`config.mk`:
```
export PLATFORM = ihp-sg13g2
export DESIGN_NAME = get_command_fsm_param
export DESIGN_NICKNAME = d
export VERILOG_FILES = /design/src/rtl/get_command_fsm_param.sv
export SDC_FILE = /design/constraint.sdc
export NUM_CORES = 1
export LEC_CHECK = 0
export ABC_AREA = 1
export BUFFER_PORTS_ARGS = -buffer_cell sg13g2_buf_2
export CAP_MARGIN = 40
export CELL_PAD_IN_SITES_DETAIL_PLACEMENT = 1
export CELL_PAD_IN_SITES_GLOBAL_PLACEMENT = 1
export CORE_MARGIN = 24
export CORE_UTILIZATION = 41
export DETAILED_ROUTE_END_ITERATION = 8
export HOLD_SLACK_MARGIN = 0.06
export PLACE_DENSITY = 0.95
export SLEW_MARGIN = 15
export SYNTH_ARGS = -nofsm -noshare
export SYNTH_HDL_FRONTEND = slang
export SYNTH_SLANG_ARGS = --single-unit
export TNS_END_PERCENT = 50
```
`constraint.sdc`:
```
create_clock -name clk -period 3 [get_ports clk]
set_input_delay 0.6 -clock clk [delete_from_list [all_inputs] [get_ports clk]]
set_output_delay 0.6 -clock clk [all_outputs]
set_load 0.05 [all_outputs]
```
`src/rtl/get_command_fsm_param.sv`:
```
// ---------------------------------------------------------------------------
// get_command_fsm_param
//
// Command fetch/decode FSM for the polynomial evaluation accelerator.
// A start pulse taken in IDLE reads one word from the command buffer.
// The word is split into three fields: opcode (MSBs), arg1, and arg2 (LSBs).
// The read address advances by one per successful fetch and wraps at
// BUFFER_SIZE.
//
// Handshake: start_get_cmd is a level that is only looked at in IDLE. Every
// accepted start produces exactly one done_get_cmd pulse, unless rst
// intervenes. en_rd_cmd is a one-cycle request to the buffer, which must
// present read data RD_LATENCY cycles later. If no command is available,
// done_get_cmd comes back with cmd_empty set and nothing is read.
//
// Ports:
//   clk, rst          rising-edge clock, synchronous active-high reset
//   start_get_cmd     fetch request (IDLE only)
//   cmd_count         unread commands in the buffer (sampled in IDLE)
//   command           buffer read data
//   en_rd_cmd         buffer read enable pulse
//   rd_addr_command   registered buffer read address
//   done_get_cmd      completion pulse
//   cmd_empty         completion was for an empty buffer
//   busy              FSM not in IDLE
//   instr/arg1/arg2   registered decoded fields
//   illegal_instr     only with GET_CMD_ILLEGAL_CHECK_EN
//
// Optional feature macro: GET_CMD_ILLEGAL_CHECK_EN. When it is defined,
// opcodes >= NUM_OPCODES are replaced by all ones (NOP) and flagged.
//
// BUFFER_SIZE must be a power of two (>= 2). RD_LATENCY must be 1..4.
// ---------------------------------------------------------------------------
module get_command_fsm_param #(
    parameter int BUFFER_SIZE = 1024,
    parameter int CMD_WIDTH   = 16,
    parameter int INSTR_WIDTH = 8,
    parameter int ARG1_WIDTH  = 3,
    parameter int ARG2_WIDTH  = 5,
    parameter int RD_LATENCY  = 1,
    parameter int NUM_OPCODES = 16,
    localparam int AW         = $clog2(BUFFER_SIZE)
) (
    input  logic                   clk,
    input  logic                   rst,
    input  logic                   start_get_cmd,
    input  logic [AW:0]            cmd_count,
    input  logic [CMD_WIDTH-1:0]   command,
    output logic                   en_rd_cmd,
    output logic [AW-1:0]          rd_addr_command,
    output logic                   done_get_cmd,
    output logic                   cmd_empty,
    output logic                   busy,
`ifdef GET_CMD_ILLEGAL_CHECK_EN
    output logic                   illegal_instr,
`endif
    output logic [INSTR_WIDTH-1:0] instr,
    output logic [ARG1_WIDTH-1:0]  arg1,
    output logic [ARG2_WIDTH-1:0]  arg2
);

    typedef enum logic [2:0] {
        S_IDLE   = 3'd0,
        S_ISSUE  = 3'd1,
        S_WAIT   = 3'd2,
        S_DECODE = 3'd3,
        S_DONE   = 3'd4
    } state_e;

    // WAIT spans RD_LATENCY-1 cycles. The counter runs 0..WAIT_LAST.
    // With RD_LATENCY == 1, WAIT is never entered and the value is unused.
    localparam int          WAIT_LAST   = (RD_LATENCY > 1) ? RD_LATENCY - 2 : 0;
    localparam logic [1:0]  WAIT_LAST_C = 2'(WAIT_LAST);

    state_e                 state_q, state_d;
    logic [AW-1:0]          rd_addr_q, rd_addr_d;
    logic [1:0]             wait_cnt_q, wait_cnt_d;
    logic                   empty_q, empty_d;
    logic [INSTR_WIDTH-1:0] instr_q, instr_d;
    logic [ARG1_WIDTH-1:0]  arg1_q, arg1_d;
    logic [ARG2_WIDTH-1:0]  arg2_q, arg2_d;

    logic [INSTR_WIDTH-1:0] cmd_instr;
    logic [ARG1_WIDTH-1:0]  cmd_arg1;
    logic [ARG2_WIDTH-1:0]  cmd_arg2;

    assign cmd_instr = command[CMD_WIDTH-1 -: INSTR_WIDTH];
    assign cmd_arg1  = command[ARG2_WIDTH +: ARG1_WIDTH];
    assign cmd_arg2  = command[ARG2_WIDTH-1:0];

`ifdef GET_CMD_ILLEGAL_CHECK_EN
    // One extra bit, so that NUM_OPCODES == 2**INSTR_WIDTH still compares correctly.
    localparam logic [INSTR_WIDTH:0] NUM_OP_C = (INSTR_WIDTH+1)'(NUM_OPCODES);
    logic illegal_q, illegal_d;
`endif

    always_comb begin
        state_d    = state_q;
        rd_addr_d  = rd_addr_q;
        wait_cnt_d = wait_cnt_q;
        empty_d    = empty_q;
        instr_d    = instr_q;
        arg1_d     = arg1_q;
        arg2_d     = arg2_q;
`ifdef GET_CMD_ILLEGAL_CHECK_EN
        illegal_d  = illegal_q;
`endif
        unique case (state_q)
            S_IDLE: begin
                if (start_get_cmd) begin
                    // The empty decision is latched here. A later change of
                    // cmd_count cannot alter a fetch that is already in progress.
                    empty_d = (cmd_count == '0);
                    if (cmd_count == '0) begin
                        state_d = S_DONE;
`ifdef GET_CMD_ILLEGAL_CHECK_EN
                        illegal_d = 1'b0;
`endif
                    end else begin
                        state_d = S_ISSUE;
                    end
                end
            end
            S_ISSUE: begin
                wait_cnt_d = '0;
                state_d    = (RD_LATENCY == 1) ? S_DECODE : S_WAIT;
            end
            S_WAIT: begin
                if (wait_cnt_q == WAIT_LAST_C) begin
                    state_d = S_DECODE;
                end else begin
                    wait_cnt_d = wait_cnt_q + 2'd1;
                end
            end
            S_DECODE: begin
                instr_d   = cmd_instr;
                arg1_d    = cmd_arg1;
                arg2_d    = cmd_arg2;
`ifdef GET_CMD_ILLEGAL_CHECK_EN
                illegal_d = ({1'b0, cmd_instr} >= NUM_OP_C);
                if ({1'b0, cmd_instr} >= NUM_OP_C) begin
                    instr_d = '1;
                end
`endif
                // A power-of-two depth makes the natural overflow the wrap.
                rd_addr_d = rd_addr_q + AW'(1);
                state_d   = S_DONE;
            end
            S_DONE: begin
                state_d = S_IDLE;
            end
            default: begin
                state_d = S_IDLE;
            end
        endcase
    end

    always_ff @(posedge clk) begin
        if (rst) begin
            state_q    <= S_IDLE;
            rd_addr_q  <= '0;
            wait_cnt_q <= '0;
            empty_q    <= 1'b0;
            instr_q    <= '1;
            arg1_q     <= '0;
            arg2_q     <= '0;
`ifdef GET_CMD_ILLEGAL_CHECK_EN
            illegal_q  <= 1'b0;
`endif
        end else begin
            state_q    <= state_d;
            rd_addr_q  <= rd_addr_d;
            wait_cnt_q <= wait_cnt_d;
            empty_q    <= empty_d;
            instr_q    <= instr_d;
            arg1_q     <= arg1_d;
            arg2_q     <= arg2_d;
`ifdef GET_CMD_ILLEGAL_CHECK_EN
            illegal_q  <= illegal_d;
`endif
        end
    end

    // All pulse outputs are decoded from registered state.
    assign en_rd_cmd       = (state_q == S_ISSUE);
    assign done_get_cmd    = (state_q == S_DONE);
    assign cmd_empty       = (state_q == S_DONE) && empty_q;
    assign busy            = (state_q != S_IDLE);
    assign rd_addr_command = rd_addr_q;
    assign instr           = instr_q;
    assign arg1            = arg1_q;
    assign arg2            = arg2_q;
`ifdef GET_CMD_ILLEGAL_CHECK_EN
    assign illegal_instr   = illegal_q;
`endif

endmodule

```
==> metrics.md, run 1 <==
| Metric | Value |
|---|---|
| Rows | 20 |
| DRC viols | 0 |
| Final setup vio count | 0 |
| Wire per inst | 23.2 um |
| HPWL Detailed | 5350 um |
| Main synth FF type | dfrbpq_1 |
| Final worst path period share | 47.4% |
| Starting density of the core | 44.0% |
| Share of cells above drive strength 1 | 26.7% |
| Worst path bufs/invs | 1 |
| Clk_skew | 0.00519 ns |
| LEAKAGE | 142 nW |
| CTS root buf | buf_4 |
| Worst hold margin | 0.291 ns |
| Hold Crit Class | reg2reg |
| TritonCTS Buffers | 9 |
| I/O pin count | 60 |
| Area of the multi-input gates | 867 um2 |
| GP Congestion | 0.510 |
| Peak VDD IR | 2010 uV |
| N_taps | 0 |
| I/O Buffers | 59 |
| Vias per inst | 4.78 |
| DRT Pass-1 Iters | 4 |
| Crit start category | flop |
| Sequential element share of the synthesized area | 58.9% |
| Full die area | 16500 um2 |
| Clock transition at the registers of the reported paths | 0.04 ns |
| Gr ovfl total | 0 |
| Max-slew headroom | 90.8% |
| First-pass GRT wire length | 9700 um |
| Setup Total Neg Slack | 0 ns |
| Longest Clk Path Bufs | 2 |
| CTS tree | done |
| Critical Path End Type | output pin |
| Post-synth cell types | 20 |
| Flops & latches, synth | 32 |
| Power Total | 962 uW |
| Clock latency on the worst-skew pair | 0.22 ns |
| RSZ-0062 raised after global routing | no |
| Synth warnings | 1 |
| Syn avg cell area | 15.8 um2 |
| Layout Nets | 302 |
| Clock sinks | 32 |
| Status | completed |
| Initial DRC Count | 69 |
| Top cells by area, synth | dfrbpq_1, a21oi_1, o21ai_1, inv_1, nor2_1 |
| Top-area cell type share of the netlist area | 58.9% |
| Post-CTS Setup Inserts | 0 |
| Pwr Density | 270 nW/um2 |
| Most common cell in the netlist | dfrbpq_1 |
| Slew Viols, Final | 0 |
| Reg area | 1570 um2 |
| Slowest Stage Delay on Critical Path | 0.20 ns |
| Largest net degree at the start of global routing | 9 |
| CP max-delay cell | dfrbpq_1 |
| Post-CTS resize count | 0 |
| Antenna Cells | 0 |
| Synthesized instance count | 169 |
| Max-fanout violation count | 0 |
| Die height | 129 um |
| Dominant cell type by area after synthesis | dfrbpq_1 |
| Aggregate global-route resource usage | 5.51% |
| Post-Syn Area | 2660 um2 |
| Worst-Margin Slew | 0.232 ns |
| Post-DRT Antenna Nets | 0 |
| FMAX | 704 MHz |
| Die outline width | 129 um |
| Top post-synthesis cells by count | dfrbpq_1, inv_1, a21oi_1 |
| Vias in the first global route | 1446 |
| Max-cap violations | 0 |
| Critical path required time | 2.40 ns |
| Critical path class | reg2out |
| Layout Area Growth over Synthesis | 33.7% |
| Crit path max-delay family | simple AND/OR/NAND/NOR gates |
| # H-tree levels | 3 |
| Tmin final | 1.42 ns |
| Fill count | 450 |
| Cts-stage hold buffer count | 0 |
| Std-Cell Core Area | 6060 um2 |
| Initial antenna violation count | 0 |
| Count of final hold-check violations | 0 |
| Core Util, Final | 58.8% |
| Routed vias | 1291 |
| Worst path arrival time | 0.82 ns |
| Final Routed Wirelength | 6280 um |
| CP Cell Sequence | nor3_1, and2_1, buf_2 |
| CP Max Fanout | 4 |
-- per-layer routing --
| metal | up-vias | GRT usage, % | routed length (um) |
|---|---|---|---|
| Metal2 | 540 | 15.1 | 3740 |
| Metal1 | 739 | - | - |
| Metal3 | 12 | 7.80 | 2490 |
| Metal4 | 0 | 0 | 45 |
| Metal5 | - | 0 | 0 |
-- power breakdown --
part	internal, mW	total, mW	switching, mW
clock	0.109	0.204	0.0949
sequential	0.602	0.613	0.0108
combinational	0.0436	0.145	0.101
-- cell families (layout without fill, tap and decap cells) --
kind of cell	Yosys count	in the layout	synth area share (%)
other	1	32	0.272
AO/OA/AOI/OAI	43	43	14.6
AND/OR/NAND/NOR	56	56	17.9
buffers and inverters	37	107	8.31
flip-flops	32	32	58.9
-- metrics by stage --
stage | instances | worst slack, ns | area, um2
finish | 270 | 1.58 | 3560
global route | 270 | 1.46 | 3560
CTS | 270 | 1.56 | 3560
detailed placement | 261 | 1.64 | 3430
global placement | 261 | 1.71 | 3430
floorplan | 200 | 1.34 | 2890
-- registers in the layout, indices dropped and copies added, names as in the netlist --
register         cells
wait_cnt_q           2
arg2                 5
instr                8
rd_addr_command     10
state_q              3
empty_q              1
arg1                 3
-- area by class of cell --
cell class,instances,area share [%]
Multi-Input combinational cell,99,24.4
Timing Repair Buffer,67,16.7
Inverter,31,4.79
Clock buffer,9,3.67
Tie cell,32,6.52
Sequential cell,32,44.0
-- tightest hold or removal path: stages, from the launching register on --
cell      delay [ns]
dfrbpq_1        0.18
inv_1           0.03
a21oi_1         0.05
-- placed cells by master, fill, tap and decap left out --
| cell | n |
|---|---|
| buf_2 | 59 |
| dfrbpq_1 | 32 |
| tiehi | 32 |
| inv_1 | 30 |
| a21oi_1 | 23 |
| o21ai_1 | 20 |
| nor2_1 | 18 |
| nand2_1 | 10 |
| nor3_1 | 10 |
| buf_4 | 9 |
| buf_1 | 8 |
| and2_1 | 4 |
| nand3_1 | 4 |
| nor2b_1 | 3 |
| and3_1 | 2 |
| inv_2 | 1 |
| nor4_1 | 1 |
| nor2_2 | 1 |
| nor3_2 | 1 |
| nand2_2 | 1 |
| nand2b_1 | 1 |
-- worst paths after layout --
kind	from	end	slack [ns]	cells after the start
setup / recovery	state_q[0]$_SDFFE_PP0P_	cmd_empty	1.58	3
hold / removal	arg1[2]$_SDFFE_PP0P_	arg1[2]$_SDFFE_PP0P_	0.29	2
setup reg to reg	state_q[1]$_SDFFE_PP0P_	rd_addr_command[9]$_SDFFE_PP0P_	1.69	7
hold reg to reg	arg1[2]$_SDFFE_PP0P_	arg1[2]$_SDFFE_PP0P_	0.29	2
(Power assumes the default switching activity.)
==> inputs of run 2 (changes only) <==
Settings changed: CORE_UTILIZATION 41 to 38, PLACE_DENSITY 0.95 to 0.9.
Clock period 3 ns to 1.4 ns, I/O delays scaled along.
==> run 2 against run 1 <==
Effect of this change:
- sequential power grew 110%
- die area grew 4.9%
- sequential share of layout area is the same
- worst setup slack lost 1.4 ns
- wire length grew 2.3%
- non-clock buffer count is the same
- critical path depth grew 4
- design area is the same
- clock skew is essentially flat
- core utilization shrank 5.1 points
- largest power group unchanged
==> metrics.md, run 2 (same netlist as run 1, synthesis figures left out) <==
| Metric | Value |
|---|---|
| Status | completed (unchanged) |
| Worst-Margin Slew | 0.192 ns (was 0.232 ns) |
| Critical path class | reg2reg (was reg2out) |
| Worst hold margin | 0.252 ns (was 0.291 ns) |
| Post-CTS resize count | 0 (unchanged) |
| Initial DRC Count | 61 (was 69) |
| Setup Total Neg Slack | 0 ns (unchanged) |
| Most frequent cells in the layout | buf_2, dfrbpq_1, tiehi (unchanged) |
| Post-CTS Setup Inserts | 0 (unchanged) |
| Antenna Cells | 0 (unchanged) |
| DRC viols | 0 (unchanged) |
| GP Congestion | 0.524 (was 0.510) |
| Count of final hold-check violations | 0 (unchanged) |
| Longest Clk Path Bufs | 2 (unchanged) |
| Setup WS post-layout | 0.201 ns (was 1.58 ns) |
| Vias per inst | 5.03 (was 4.78) |
| Clock latency on the worst-skew pair | 0.22 ns (about the same) |
| Wire per inst | 23.8 um (was 23.2 um) |
| Clock sinks | 32 (unchanged) |
| Critical path required time | 1.50 ns (was 2.40 ns) |
| Slew Viols, Final | 0 (unchanged) |
| Worst hold path depth | 2 (unchanged) |
| Share of cells above drive strength 1 | 26.7% (unchanged) |
| Gr ovfl total | 0 (unchanged) |
| Final worst path period share | 85.6% |
| Largest net degree at the start of global routing | 9 (unchanged) |
| Critical Path End Type | flop (was output pin) |
| Full die area | 17400 um2 (was 16500 um2) |
| HPWL Detailed | 5370 um (was 5350 um) |
| Metal2 Routed Length | 3740 um (unchanged) |
| Std-Cell Core Area | 6630 um2 (was 6060 um2) |
| Pwr Density | 580 nW/um2 (was 270 nW/um2) |
| Reg2Reg Depth | 7 (unchanged) |
| Clock transition at the registers of the reported paths | 0.04 ns (about the same) |
| Placed Cells incl. Taps | 261 (unchanged) |
| Die outline width | 132 um (was 129 um) |
| Finished Layout Cells | 270 (unchanged) |
| Final Routed Wirelength | 6420 um (was 6280 um) |
| Rows | 21 (was 20) |
| Starting density of the core | 40.2% (was 44.0%) |
| Layout Area Growth over Synthesis | 33.7% (unchanged) |
| N_taps | 0 (unchanged) |
| Max-fanout violation count | 0 (unchanged) |
| Max-slew headroom | 92.3% (was 90.8%) |
| LEAKAGE | 177 nW (was 142 nW) |
| Max FFs per register | 10 (unchanged) |
| Cts-stage hold buffer count | 0 (unchanged) |
| Place WS | 0.211 ns (was 1.64 ns) |
| I/O pin count | 60 (unchanged) |
| Worst path arrival time | 1.30 ns (was 0.82 ns) |
| Final setup vio count | 0 (unchanged) |
| Crit start category | flop (unchanged) |
| TritonCTS Buffers | 9 (unchanged) |
| R2R setup slack | 0.20 ns (was 1.69 ns) |
| CTS tree | done (unchanged) |
| # H-tree levels | 3 (unchanged) |
| DRT Pass-1 Iters | 4 (unchanged) |
| Min-delay src | rst (was arg1[2]$_SDFFE_PP0P_) |
| Vias in the first global route | 1378 (was 1446) |
| Die height | 132 um (was 129 um) |
| Most common cell after layout, fill and taps aside | buf_2 (unchanged) |
| DR WL Metal4 | 126 um (was 45 um) |
| Fill count | 500 (was 450) |
| DR WL Metal3 | 2550 um (was 2490 um) |
| First-pass GRT wire length | 9560 um (was 9700 um) |
| Max-cap violations | 0 (unchanged) |
| Peak VDD IR | 4610 uV (was 2010 uV) |
| Hold Crit Class | in2reg (was reg2reg) |
| Initial antenna violation count | 0 (unchanged) |
| Post-DRT Antenna Nets | 0 (unchanged) |
| FMAX | 834 MHz |
| RR Startpoint | rd_addr_command[0]$_SDFFE_PP0P_ (was state_q[1]$_SDFFE_PP0P_) |
| I/O Buffers | 59 (unchanged) |
| Layout Nets | 302 (unchanged) |
| CTS root buf | buf_4 (unchanged) |
| Tmin final | 1.20 ns |
| RSZ-0062 raised after global routing | no (unchanged) |
| Crit Reg-Reg Endpoint | rd_addr_command[8]$_SDFFE_PP0P_ (was rd_addr_command[9]$_SDFFE_PP0P_) |
| Aggregate global-route resource usage | 5.15% (was 5.51%) |
| CP Max Fanout | 5 (was 4) |
| Routed vias | 1357 (was 1291) |
| Hold EP | rd_addr_command[4]$_SDFFE_PP0P_ (was arg1[2]$_SDFFE_PP0P_) |
| Clk_skew | 0.00496 ns (was 0.00519 ns) |
## run 2: cell counts in the layout (fill, tap and decap cells not counted)
No cell type changed its count.
## run 2: stage by stage
stage	total power [mW]	utilization [%]	instance area (um2)
2_1_floorplan	1.53	-	2890
3_3_place_gp	1.63	51.8	3430
3_5_place_dp	1.64	51.8	3430
4_1_cts	2.08	53.7	3560
5_1_grt	2.15	53.7	3560
6_report	2.07	53.7	3560
## run 2: power by group
group	internal [mW]	total [mW]	switching, mW
clock	0.234	0.441	0.206
sequential	1.29	1.31	0.0245
combinational	0.0935	0.312	0.218
## run 2: routing by layer
layer | up-vias | global-route usage [%] | part of all wire [%]
Metal1 | 740 | - | -
Metal2 | 594 | 14.1 | 58
Metal3 | 23 | 7.32 | 40
Metal4 | 0 | 0 | 2.0
Metal5 | - | 0 | 0
## run 2: how the worst max path moves through the flow
stage | startpoint | to | slack (ns)
after global placement | state_q[1]$_SDFFE_PP0P_ | rd_addr_command[8]$_SDFFE_PP0P_ | 0.32
final | rd_addr_command[0]$_SDFFE_PP0P_ | rd_addr_command[8]$_SDFFE_PP0P_ | 0.20
after floorplan | state_q[2]$_SDFFE_PP0P_ | cmd_empty | 0.06
after CTS | rd_addr_command[0]$_SDFFE_PP0P_ | rd_addr_command[8]$_SDFFE_PP0P_ | 0.20
after detailed placement | state_q[1]$_SDFFE_PP0P_ | rd_addr_command[8]$_SDFFE_PP0P_ | 0.21
after global routing | state_q[1]$_SDFFE_PP0P_ | rd_addr_command[9]$_SDFFE_PP0P_ | 0.07
## run 2: critical path: stages, from the launching register on
cell      delay, ns
dfrbpq_1       0.23
nand3_1        0.13
nor2_2         0.13
nand3_1        0.17
nor3_2         0.19
and2_1         0.15
nor2_1         0.04
nor2_1         0.04
## run 2: final cells by class
class | count | area (um2) | area share, %
Tie cell | 32 | 232 | 6.52
Multi-Input combinational cell | 99 | 867 | 24.4
Clock buffer | 9 | 131 | 3.67
Timing Repair Buffer | 67 | 593 | 16.7
Inverter | 31 | 171 | 4.79
Sequential cell | 32 | 1570 | 44.0
==> inputs of run 3 (changes only) <==
Settings changed: CORE_MARGIN 24 to 20.
==> run 3 against run 2 <==
Effect of this change:
- clock power about the same
- die area fell by 12%
- wire length shrank 8.3%
- maximum frequency grew 3.0%
- sequential share of layout area hardly changed
- worst setup slack gained 0.035 ns
- clock-buffer cell count unchanged
- register-to-register slack improved by 0.04 ns
- sequential power about the same
- largest cell class unchanged
- critical endpoint unchanged
- first-iteration DRC count down 59%
- global-route usage increased by 0.24 points
==> metrics.md, run 3 (same netlist as run 1, synthesis figures left out) <==
| Metric | Value |
|---|---|
| RR Startpoint | state_q[1]$_SDFFE_PP0P_ (was rd_addr_command[0]$_SDFFE_PP0P_) |
| Setup Total Neg Slack | 0 ns (unchanged) |
| Post-CTS Setup Inserts | 0 (unchanged) |
| Antenna Cells | 0 (unchanged) |
| Crit start category | flop (unchanged) |
| Final Routed Wirelength | 5890 um (was 6420 um) |
| Post-DRT Antenna Nets | 0 (unchanged) |
| Longest Clk Path Bufs | 2 (unchanged) |
| Final setup vio count | 0 (unchanged) |
| Initial antenna violation count | 0 (unchanged) |
| Clock transition at the registers of the reported paths | 0.04 ns (about the same) |
| Die outline width | 124 um (was 132 um) |
| Worst path bufs/invs | 0 (unchanged) |
| RSZ-0062 raised after global routing | no (unchanged) |
| Pwr Density | 579 nW/um2 (was 580 nW/um2) |
| Max-cap violations | 0 (unchanged) |
| DRT Pass-1 Iters | 4 (unchanged) |
| LEAKAGE | 176 nW (was 177 nW) |
| Post-CTS resize count | 0 (unchanged) |
| Worst hold path depth | 2 (unchanged) |
| Reg2Reg Depth | 7 (unchanged) |
| Max-fanout violation count | 0 (unchanged) |
| Routed vias | 1276 (was 1357) |
| Vias per inst | 4.73 (was 5.03) |
| Most common cell after layout, fill and taps aside | buf_2 (unchanged) |
| Final worst path period share | 83.1% (was 85.6%) |
| Rows | 21 (unchanged) |
| Layout Nets | 302 (unchanged) |
| HPWL Detailed | 4820 um (was 5370 um) |
| I/O Buffers | 59 (unchanged) |
| Die height | 124 um (was 132 um) |
| CP Max Fanout | 5 (unchanged) |
| TritonCTS Buffers | 9 (unchanged) |
| Gr ovfl total | 0 (unchanged) |
| Critical path class | reg2reg (unchanged) |
| Status | completed (unchanged) |
| Hold Crit Class | in2reg (unchanged) |
| Placed Cells incl. Taps | 261 (unchanged) |
| Hold EP | rd_addr_command[4]$_SDFFE_PP0P_ (unchanged) |
| Cts-stage hold buffer count | 0 (unchanged) |
| Max FFs per register | 10 (unchanged) |
| N_taps | 0 (unchanged) |
| GP Congestion | 0.506 (was 0.524) |
| Clock latency on the worst-skew pair | 0.22 ns (about the same) |
| Starting density of the core | 40.2% (unchanged) |
| Crit Reg-Reg Endpoint | rd_addr_command[8]$_SDFFE_PP0P_ (unchanged) |
| Max-slew headroom | 92.8% (was 92.3%) |
| Clock sinks | 32 (unchanged) |
| Share of cells above drive strength 1 | 27.0% (was 26.7%) |
| Clk_skew | 0.00406 ns (was 0.00496 ns) |
| Tmin final | 1.16 ns (was 1.20 ns) |
| Layout Area Growth over Synthesis | 33.8% (was 33.7%) |
| Min-delay src | rst (unchanged) |
| Largest net degree at the start of global routing | 9 (unchanged) |
| Critical Path End Type | flop (unchanged) |
| Most frequent cells in the layout | buf_2, dfrbpq_1, tiehi (unchanged) |
| Finished Layout Cells | 270 (unchanged) |
| FMAX | 860 MHz (was 834 MHz) |
| Std-Cell Core Area | 6630 um2 (unchanged) |
| CTS tree | done (unchanged) |
| Initial DRC Count | 25 (was 61) |
| DRC viols | 0 (unchanged) |
| Worst-Margin Slew | 0.181 ns (was 0.192 ns) |
| Full die area | 15300 um2 (was 17400 um2) |
| Slowest Stage Delay on Critical Path | 0.21 ns (was 0.23 ns) |
| Slew Viols, Final | 0 (unchanged) |
| Critical path required time | 1.50 ns (about the same) |
| R2R setup slack | 0.24 ns (was 0.20 ns) |
| Worst path arrival time | 1.26 ns (was 1.30 ns) |
| Count of final hold-check violations | 0 (unchanged) |
| CTS root buf | buf_4 (unchanged) |
| CP Cell Sequence | nand3_1, nor2_2, nand3_1, nor3_2, and2_1, nor2_1, nor2_1 (unchanged) |
| First-pass GRT wire length | 8810 um (was 9560 um) |
| # H-tree levels | 3 (unchanged) |
| CP max-delay cell | dfrbpq_1 (unchanged) |
| Vias in the first global route | 1367 (was 1378) |
| I/O pin count | 60 (unchanged) |
| Crit path max-delay family | simple AND/OR/NAND/NOR gates (unchanged) |
| Wire per inst | 21.8 um (was 23.8 um) |
| Peak VDD IR | 8300 uV (was 4610 uV) |
| Aggregate global-route resource usage | 5.39% (was 5.15%) |
==> run 3: cell types whose count changed in the layout (fill, tap and decap cells not counted) <==
cell	delta
buf_1	-1
buf_2	+1
==> run 3: report_power, final <==
group / internal (mW) / switching, mW / total, mW
clock network: 0.234 / 0.206 / 0.440
logic: 0.0940 / 0.216 / 0.310
registers: 1.29 / 0.0220 / 1.31
==> run 3: layout make-up <==
type	count	area, um2
Timing Repair Buffer	67	595
Multi-Input combinational cell	99	867
Tie cell	32	232
Sequential cell	32	1570
Fill cell	499	3070
Clock buffer	9	131
Inverter	31	171
==> run 3: how the worst max path moves through the flow <==
stage                       startpoint                         endpoint  slack (ns)  depth (start not counted)
2_1_floorplan  state_q[2]$_SDFFE_PP0P_                        cmd_empty        0.06                          3
3_3_place_gp   state_q[1]$_SDFFE_PP0P_  rd_addr_command[8]$_SDFFE_PP0P_        0.32                          7
3_5_place_dp   state_q[1]$_SDFFE_PP0P_  rd_addr_command[8]$_SDFFE_PP0P_        0.23                          7
4_1_cts        state_q[1]$_SDFFE_PP0P_  rd_addr_command[8]$_SDFFE_PP0P_        0.22                          7
5_1_grt        state_q[1]$_SDFFE_PP0P_  rd_addr_command[8]$_SDFFE_PP0P_        0.07                          7
6_report       state_q[1]$_SDFFE_PP0P_  rd_addr_command[8]$_SDFFE_PP0P_        0.24                          7
==> run 3: stage by stage <==
| stage | area (um2) | setup WS (ns) | hold WS (ns) | util, % | power (mW) |
|---|---|---|---|---|---|
| global placement | 3430 | 0.316 | 0.275 | 51.8 | 1.63 |
| finish | 3560 | 0.237 | 0.238 | 53.7 | 2.06 |
| detailed placement | 3430 | 0.225 | 0.280 | 51.8 | 1.64 |
| floorplan | 2890 | 0.0559 | 0.283 | - | 1.53 |
| global route | 3560 | 0.0698 | 0.224 | 53.7 | 2.15 |
| CTS | 3560 | 0.219 | 0.232 | 53.7 | 2.08 |
==> run 3: per-layer routing <==
layer	GRT usage, %	vias to the layer above	wire [um]
Metal1	-	737	-
Metal2	14.7	529	3440
Metal5	0	-	0
Metal4	0.243	0	126
Metal3	7.56	10	2320
